--- config.mk ---
export PLATFORM = ihp-sg13g2
export DESIGN_NAME = bounce_sprite_engine
export DESIGN_NICKNAME = d
export VERILOG_FILES = /design/src/rtl/bounce_sprite_engine.sv
export SDC_FILE = /design/constraint.sdc
export NUM_CORES = 2
export LEC_CHECK = 0
export ABC_AREA = 1
export BUFFER_PORTS_ARGS = -buffer_cell sg13g2_buf_2
export CAP_MARGIN = 20
export CORE_UTILIZATION = 71
export CTS_CLUSTER_SIZE = 5
export DETAILED_ROUTE_END_ITERATION = 8
export GPL_TIMING_DRIVEN = 0
export PLACE_DENSITY = 0.95
export SYNTH_ARGS = -nofsm -noshare
export SYNTH_HDL_FRONTEND = slang
export SYNTH_SLANG_ARGS = --single-unit
--- constraint.sdc ---
create_clock -name clk -period 10.45 [get_ports clk]
set_clock_uncertainty 0.2 [all_clocks]
set_input_delay 2.09 -clock clk [delete_from_list [all_inputs] [get_ports clk]]
set_output_delay 2.09 -clock clk [all_outputs]
set_load 0.01 [all_outputs]
--- src/rtl/bounce_sprite_engine.sv ---
// Multi-ball bouncing sprite engine: per-frame position update FSM plus 2-stage pixel renderer.
// Optional shadow ring around each ball is enabled by defining BOUNCE_SHADOW_EN.
module bounce_sprite_engine #(
    parameter int unsigned NUM_BALLS = 4,
    parameter int unsigned BALL_R    = 20,
    parameter int unsigned SPEED     = 2,
    parameter int unsigned SHADOW_W  = 4,
    parameter int unsigned H_RES     = 640,
    parameter int unsigned V_RES     = 480,
    parameter logic [6*NUM_BALLS-1:0] BALL_COLORS = (6*NUM_BALLS)'(24'b110011_001111_111100_111000),
    parameter logic [5:0] SHADOW_COLOR = 6'b010101,
    parameter logic [5:0] BG_COLOR     = 6'b000010
) (
    input  logic       clk,
    input  logic       reset,
    input  logic [9:0] hpos,
    input  logic [9:0] vpos,
    input  logic       display_on,
    input  logic       frame_start,
    input  logic       pause,
    output logic [5:0] rgb_out,
    output logic       pix_valid,
    output logic       hit,
    output logic       busy
);

    localparam int unsigned IDX_W = (NUM_BALLS > 1) ? $clog2(NUM_BALLS) : 1;
    localparam logic [9:0]  X_MAX  = 10'(H_RES - 1 - BALL_R);
    localparam logic [9:0]  Y_MAX  = 10'(V_RES - 1 - BALL_R);
    localparam logic [10:0] LO_LIM = 11'(BALL_R + SPEED);
    localparam logic [20:0] R_SQ   = 21'(BALL_R * BALL_R);

    typedef enum logic [1:0] {S_IDLE, S_UPDATE, S_DONE} state_t;

    // Returns {dir_neg, pos}; dir_neg=1 means moving left/up.
    function automatic logic [10:0] axis_next(input logic [9:0] pos, input logic neg,
                                              input logic [9:0] hi);
        logic [10:0] w_sum;
        w_sum = {1'b0, pos} + 11'(SPEED);
        if (!neg) begin
            if (w_sum >= {1'b0, hi}) axis_next = {1'b1, hi};
            else                     axis_next = {1'b0, w_sum[9:0]};
        end else if ({1'b0, pos} <= LO_LIM) begin
            axis_next = {1'b0, 10'(BALL_R)};
        end else begin
            axis_next = {1'b1, pos - 10'(SPEED)};
        end
    endfunction

    state_t           r_state, w_state_nxt;
    logic [IDX_W-1:0] r_idx, w_idx_nxt;

    logic [9:0] r_x    [NUM_BALLS];
    logic [9:0] r_y    [NUM_BALLS];
    logic       r_xdir [NUM_BALLS];
    logic       r_ydir [NUM_BALLS];

    always_ff @(posedge clk or posedge reset) begin
        if (reset) begin
            r_state <= S_IDLE;
            r_idx   <= '0;
            busy    <= 1'b0;
        end else begin
            r_state <= w_state_nxt;
            r_idx   <= w_idx_nxt;
            busy    <= (w_state_nxt != S_IDLE);
        end
    end

    // Update sequencer: one ball per cycle, frame_start ignored unless idle.
    always_comb begin
        w_state_nxt = r_state;
        w_idx_nxt   = r_idx;
        case (r_state)
            S_IDLE: begin
                if (frame_start && !pause) begin
                    w_state_nxt = S_UPDATE;
                    w_idx_nxt   = '0;
                end
            end
            S_UPDATE: begin
                if (r_idx == IDX_W'(NUM_BALLS - 1)) w_state_nxt = S_DONE;
                else                                w_idx_nxt   = r_idx + IDX_W'(1);
            end
            S_DONE:  w_state_nxt = S_IDLE;
            default: w_state_nxt = S_IDLE;
        endcase
    end

    always_ff @(posedge clk or posedge reset) begin
        if (reset) begin
            for (int i = 0; i < int'(NUM_BALLS); i++) begin
                r_x[i]    <= 10'(160 + 64 * i);
                r_y[i]    <= 10'(120 + 32 * i);
                r_xdir[i] <= i[0];
                r_ydir[i] <= 1'b0;
            end
        end else if (r_state == S_UPDATE) begin
            for (int i = 0; i < int'(NUM_BALLS); i++) begin
                if (r_idx == IDX_W'(i)) begin
                    {r_xdir[i], r_x[i]} <= axis_next(r_x[i], r_xdir[i], X_MAX);
                    {r_ydir[i], r_y[i]} <= axis_next(r_y[i], r_ydir[i], Y_MAX);
                end
            end
        end
    end

    logic signed [10:0] w_ddx [NUM_BALLS];
    logic signed [10:0] w_ddy [NUM_BALLS];
    logic        [9:0]  w_adx [NUM_BALLS];
    logic        [9:0]  w_ady [NUM_BALLS];
    logic        [9:0]  r_adx [NUM_BALLS];
    logic        [9:0]  r_ady [NUM_BALLS];
    logic               r_de1;

    always_comb begin
        for (int i = 0; i < int'(NUM_BALLS); i++) begin
            w_ddx[i] = $signed({1'b0, hpos}) - $signed({1'b0, r_x[i]});
            w_ddy[i] = $signed({1'b0, vpos}) - $signed({1'b0, r_y[i]});
            w_adx[i] = w_ddx[i][10] ? 10'(-w_ddx[i]) : w_ddx[i][9:0];
            w_ady[i] = w_ddy[i][10] ? 10'(-w_ddy[i]) : w_ddy[i][9:0];
        end
    end

    // Stage 1: absolute per-axis distances, sampled against live positions.
    always_ff @(posedge clk or posedge reset) begin
        if (reset) begin
            for (int i = 0; i < int'(NUM_BALLS); i++) begin
                r_adx[i] <= '0;
                r_ady[i] <= '0;
            end
            r_de1 <= 1'b0;
        end else begin
            for (int i = 0; i < int'(NUM_BALLS); i++) begin
                r_adx[i] <= w_adx[i];
                r_ady[i] <= w_ady[i];
            end
            r_de1 <= display_on;
        end
    end

    logic [20:0]          w_d2 [NUM_BALLS];
    logic [NUM_BALLS-1:0] w_in_ball;
`ifdef BOUNCE_SHADOW_EN
    localparam logic [20:0] RS_SQ = 21'((BALL_R + SHADOW_W) * (BALL_R + SHADOW_W));
    logic [NUM_BALLS-1:0] w_in_shadow;
`else
    logic w_unused_shadow;
    assign w_unused_shadow = ^{SHADOW_COLOR, 32'(SHADOW_W)};
`endif

    always_comb begin
        for (int i = 0; i < int'(NUM_BALLS); i++) begin
            w_d2[i]      = 21'(r_adx[i]) * 21'(r_adx[i]) + 21'(r_ady[i]) * 21'(r_ady[i]);
            w_in_ball[i] = (w_d2[i] <= R_SQ);
`ifdef BOUNCE_SHADOW_EN
            w_in_shadow[i] = (w_d2[i] <= RS_SQ);
`endif
        end
    end

    logic [5:0] w_rgb;
    logic       w_hit;

    // Priority select: lowest-index ball, then shadow, then background.
    always_comb begin
        w_rgb = BG_COLOR;
        w_hit = 1'b0;
`ifdef BOUNCE_SHADOW_EN
        if (|w_in_shadow) begin
            w_rgb = SHADOW_COLOR;
            w_hit = 1'b1;
        end
`endif
        for (int i = int'(NUM_BALLS) - 1; i >= 0; i--) begin
            if (w_in_ball[i]) begin
                w_rgb = BALL_COLORS[6*i +: 6];
                w_hit = 1'b1;
            end
        end
        if (!r_de1) begin
            w_rgb = '0;
            w_hit = 1'b0;
        end
    end

    always_ff @(posedge clk or posedge reset) begin
        if (reset) begin
            rgb_out   <= '0;
            hit       <= 1'b0;
            pix_valid <= 1'b0;
        end else begin
            rgb_out   <= w_rgb;
            hit       <= w_hit;
            pix_valid <= r_de1;
        end
    end

endmodule
# Word-level counts from Yosys, hierarchy flattened

Index checks and enable logic that the tools add are counted.

Register bits: 182
Input bits: 25
Output and inout bits: 9
Logic and storage cells: 161

Add/subtract/negate cells: 37
Multipliers: 8
$lt $le $gt $ge: 20
Equality and inequality tests: 6
Multiplexer cells: 48
Reduce and logical (&&, ||, !) cells: 11

Operators with widths:

| cell                  | count |
|---|---|
| $mux 11               | 24 |
| $mul 10x10->20        | 8 |
| $add 10x2->11 const B | 8 |
| $sub 10x10->11        | 8 |
| $add 20x20->21        | 4 |
| $le 21x9->1 const B   | 4 |
| $le 10x5->1 const B   | 8 |
| $mux 10               | 8 |
| $neg 10->10           | 8 |
| $sub 10x2->10 const B | 8 |
| $ge 11x10->1 const B  | 4 |
| $ge 11x9->1 const B   | 4 |
| $mux 6                | 5 |
| $mux 2                | 4 |
| $pmux 2 s2            | 2 |
| $reduce_and 2->1      | 4 |
| $mux 1                | 5 |
| $eq 2x1->1 const B    | 2 |
| $eq 2x2->1 const B    | 2 |
| $logic_not 2->1       | 2 |
| $ne 2x2->1 const B    | 2 |
| $reduce_bool 2->1     | 2 |
| $reduce_and 3->1      | 1 |
| $add 2x1->2 const B   | 1 |
| other kinds (2)       | 2 |

# Longest topological paths before layout

Word-level depth: 8
Mapped depth: 50
Depth with buffers taken out: 48

# Worst setup path after synthesis

OpenSTA, ideal clock, no wires.

Path kind: input to register
Start: input port hpos[1]
End: register r_adx[29] (netlist bit)
Library setup time: 0.123 ns
Arrival time: 4.170 ns
Data required time: 10.127 ns
Setup slack: 5.957 ns
Stages on the path: 27
Buffers on the path: 1
Cell sequence: buf_1 -> xnor2_1 -> nand2_1 -> inv_1 -> a21oi_1 -> nand2_1 -> nand3_1 -> nand3_1 -> nand3_1 -> nand2_1 -> inv_1 -> a21oi_1 -> nand2_1 -> nand2_1 -> inv_1 -> a21oi_1 -> nand2b_1 -> nand2_1 -> inv_1 -> o21ai_1 -> a21o_1 -> nand2_1 -> a21oi_1 -> nand2_1 -> a21oi_1 -> a21oi_1 -> xnor2_1

RTL lines:

| item                          | line | source |
|---|---|---|
| start, declared               | 16   | `input logic [9:0] hpos,` |
| end signal, assigned by index | 135  | `r_adx[i] <= w_adx[i];` |
| end, declared                 | 112  | `logic [9:0] r_adx [NUM_BALLS];` |

==> impl_metrics.yaml <==
timing:
  finalHoldViolations: 0
  slew_headroom: 0.856
  count_of_pins_over_their_slew_limit: 0
  rsz0062_at_grt: "no"
  final.setup.tns_ps: 0
  worst_slew_pin_slew_ps: 361
  max_freq_mhz: 199
  period_minus_slack_ps: 5030
  report.final.setup_viol: 0
  period_share: 0.481
  drv_fanout: 1
worst_setup_path:
  timing.critical_path.to_type: "flip-flop"
  worstSetupPathType: "primary input to flip-flop"
  worst_ep_arrival_time_ps: 5000
  crit_path_max_fanout: 8
  path_common_cell: "sg13g2_nand2_1"
  crit_slowest_cell: "sg13g2_buf_1"
  start_kind: "primary input"
  critical-path-max-stage-delay_ps: 280
  critical_path_required_ps: 10420
die:
  effective_utilization_at_floorplan: 0.720
  die_area_um2: 122000
  num_io_pins: 34
  die_ht_um: 349
  fp.dieW_um: 349
  taps: 0
  fp.coreArea_um2: 97200
  rows: 82
global_route:
  grt_start_max_net_pins: 17
  track_usage: 0.160
  via_count_of_the_first_global_routing_pass: 39700
  grt_antenna_before_repair: 1
  globalRouteOverflowTotal: 0
  grt_first_pass_wirelength_um: 243000
detailed_routing:
  num_vias: 44100
  drt_iter0_markers: 3749
  metal4RoutedLength_um: 21300
  routed_wire_length_per_instance_um: 21.7
  drt-pass1-iter-count: 5
  metal2_length_um: 71000
  vias_per_cell: 6.25
  remaining_drc_errors: 0
  route.antenna.remaining_nets: 0
  route.final.wire_length_um: 153000
  detailroute.wirelength.metal3_um: 60500
clock_network:
  insertion_delay_ps: 300
  cts.hold.buffers_added: 0
  cts_inserted_buffers: 49
  clock_tree.buffer_depth: 3
  cts.clk_slew.worst_paths_ps: 30
  post-cts-setup-buffers: 0
  clock_sinks: 181
  cts_tree: "built"
  max_h_tree_level: 5
  postCtsResizedCells: 0
  clockRootBuffer: "sg13g2_buf_16"
final_layout:
  post_layout_instance_area_um2: 73200
  final.fill_count: 4397
  layout_commonest_cell: "sg13g2_nand2_1"
  layout.cells.non_filler: 7056
  nNetsFinal: 7072
  syn_to_final_growth_pct: 4.63
  layout_cell_share_with_drive_strength_beyond_1: 0.0830
  antenna_cells_inserted: 0
  mostFrequentLayoutCells: "1521 x sg13g2_nand2_1, 958 x sg13g2_inv_1, 666 x sg13g2_xnor2_1, 636 x sg13g2_nor2_1, 577 x sg13g2_nand3_1"
placed_design:
  place_congestion: 0.504
  placed_area_um2: 70900
  detailed_place_hpwl_um: 121000
  placement.io_buffers: 13
  post-place-cells: 6996
logic_synthesis:
  syn-num-nets: 6892
  postSynthRegisterBits: 181
  synthesis.area_um2: 70000
  postSynthCellCount: 6867
  unique_cell_type_count_in_the_yosys_netlist: 34
  ys_warn_count: 1
  post_synth.cell_area_avg_um2: 10.2
  sequential_to_total_area_share_from_yosys_stat: 0.127
run_status:
  failed_checks: "max-fanout violations"
  run_status: "finished with violations"
min_path:
  worst_hold_path_type: "flip-flop to flip-flop"
flow_run:
  maxCapViolations: 0
-- kinds of logic after synthesis --
family | share of synthesized area
AOI/OAI and AO/OA | 0.117
xor gates and xnor gates | 0.198
buffers and inverters | 0.135
DFF | 0.127
and+or+nand+nor | 0.423
-- final cells by class --
type	count	area, um2	area share
inverters	979	5410	0.0739
flip-flops and latches	181	8870	0.121
repair buffers	129	960	0.0131
multi-input cells	5424	51700	0.706
plain buffers	283	4020	0.0548
clock buffers	49	2220	0.0304
clock inverters	11	59.9	0.000818
-- worst paths after layout --
check | cells after the start | startpoint | end | slack, ps
max in group asynchronous | 7 | reset | r_ady[30]$_DFF_PP0_ | 6670
min in group asynchronous | 3 | reset | rgb_out[2]$_DFF_PP0_ | 2110
setup reg to reg | 35 | r_ady[2]$_DFF_PP0_ | rgb_out[4]$_DFF_PP0_ | 5800
setup / recovery | 25 | hpos[1] | r_adx[9]$_DFF_PP0_ | 5420
hold reg to reg | 0 | r_de1$_DFF_PP0_ | pix_valid$_DFF_PP0_ | 9
hold / removal | 0 | r_de1$_DFF_PP0_ | pix_valid$_DFF_PP0_ | 9
-- through the flow --
stage | worst slack, ps | hold WS, ps | util
6_report | 5420 | 8.92 | 0.754
5_1_grt | 5170 | 13.8 | 0.754
4_1_cts | 5510 | 10.6 | 0.754
3_5_place_dp | 5340 | 4.92 | 0.730
3_3_place_gp | 3580 | -2.70 | 0.721
2_1_floorplan | 4880 | -7.79 | -
-- metal layers --
| metal | part of all wire | vias to the layer above | track usage |
|---|---|---|---|
| Metal5 | 0.0033 | - | 0 |
| Metal3 | 0.39 | 3068 | 0.231 |
| Metal4 | 0.14 | 77 | 0.0312 |
| Metal1 | - | 21700 | - |
| Metal2 | 0.46 | 19200 | 0.395 |
-- critical path: cells and delay by family --
family	cells	cell delay [ps]
simple gates	12	1240
xor+xnor	2	320
compound gates	7	830
buf+inv	4	510
-- registers in the layout, indices dropped and copies added (netlist names) --
name       cells
r_state        2
r_de1          1
r_y           40
r_ydir         4
r_adx         40
r_x           40
r_xdir         4
r_ady         40
r_idx          2
hit            1
pix_valid      1
rgb_out        5
busy           1
-- synthesized netlist by cell type --
cell type,n,area share
sg13g2_a21o_1,32,0.0058
sg13g2_nand2_2,284,0.044
sg13g2_xor2_1,289,0.060
sg13g2_a22oi_1,88,0.014
sg13g2_nand3_1,577,0.075
sg13g2_nor2_1,636,0.066
sg13g2_a221oi_1,5,0.0010
sg13g2_nand2_1,1521,0.16
sg13g2_nand2b_2,7,0.0015
sg13g2_and2_1,75,0.0097
sg13g2_inv_1,947,0.074
sg13g2_nor2b_1,181,0.023
sg13g2_buf_2,36,0.0047
sg13g2_dfrbpq_1,181,0.13
sg13g2_nor4_1,7,0.0011
sg13g2_nor3_1,51,0.0066
sg13g2_a21oi_1,454,0.059
sg13g2_buf_4,22,0.0046
sg13g2_nand2b_1,167,0.022
sg13g2_or2_1,7,0.00091
sg13g2_xnor2_1,666,0.14
sg13g2_a21oi_2,15,0.0031
sg13g2_nand3b_1,21,0.0038
sg13g2_inv_4,7,0.0011
sg13g2_inv_2,25,0.0026
sg13g2_buf_16,16,0.010
sg13g2_o21ai_1,270,0.035
sg13g2_nor2b_2,3,0.00054
sg13g2_nand4_1,19,0.0030
sg13g2_and3_1,9,0.0016
sg13g2_buf_1,140,0.015
sg13g2_buf_8,69,0.023
sg13g2_nor3_2,2,0.00047
sg13g2_nor2_2,38,0.0059
Power is left out: the tool's default activity adds up to more than one toggle a clock period on the data nets, which glitch-free logic cannot reach.
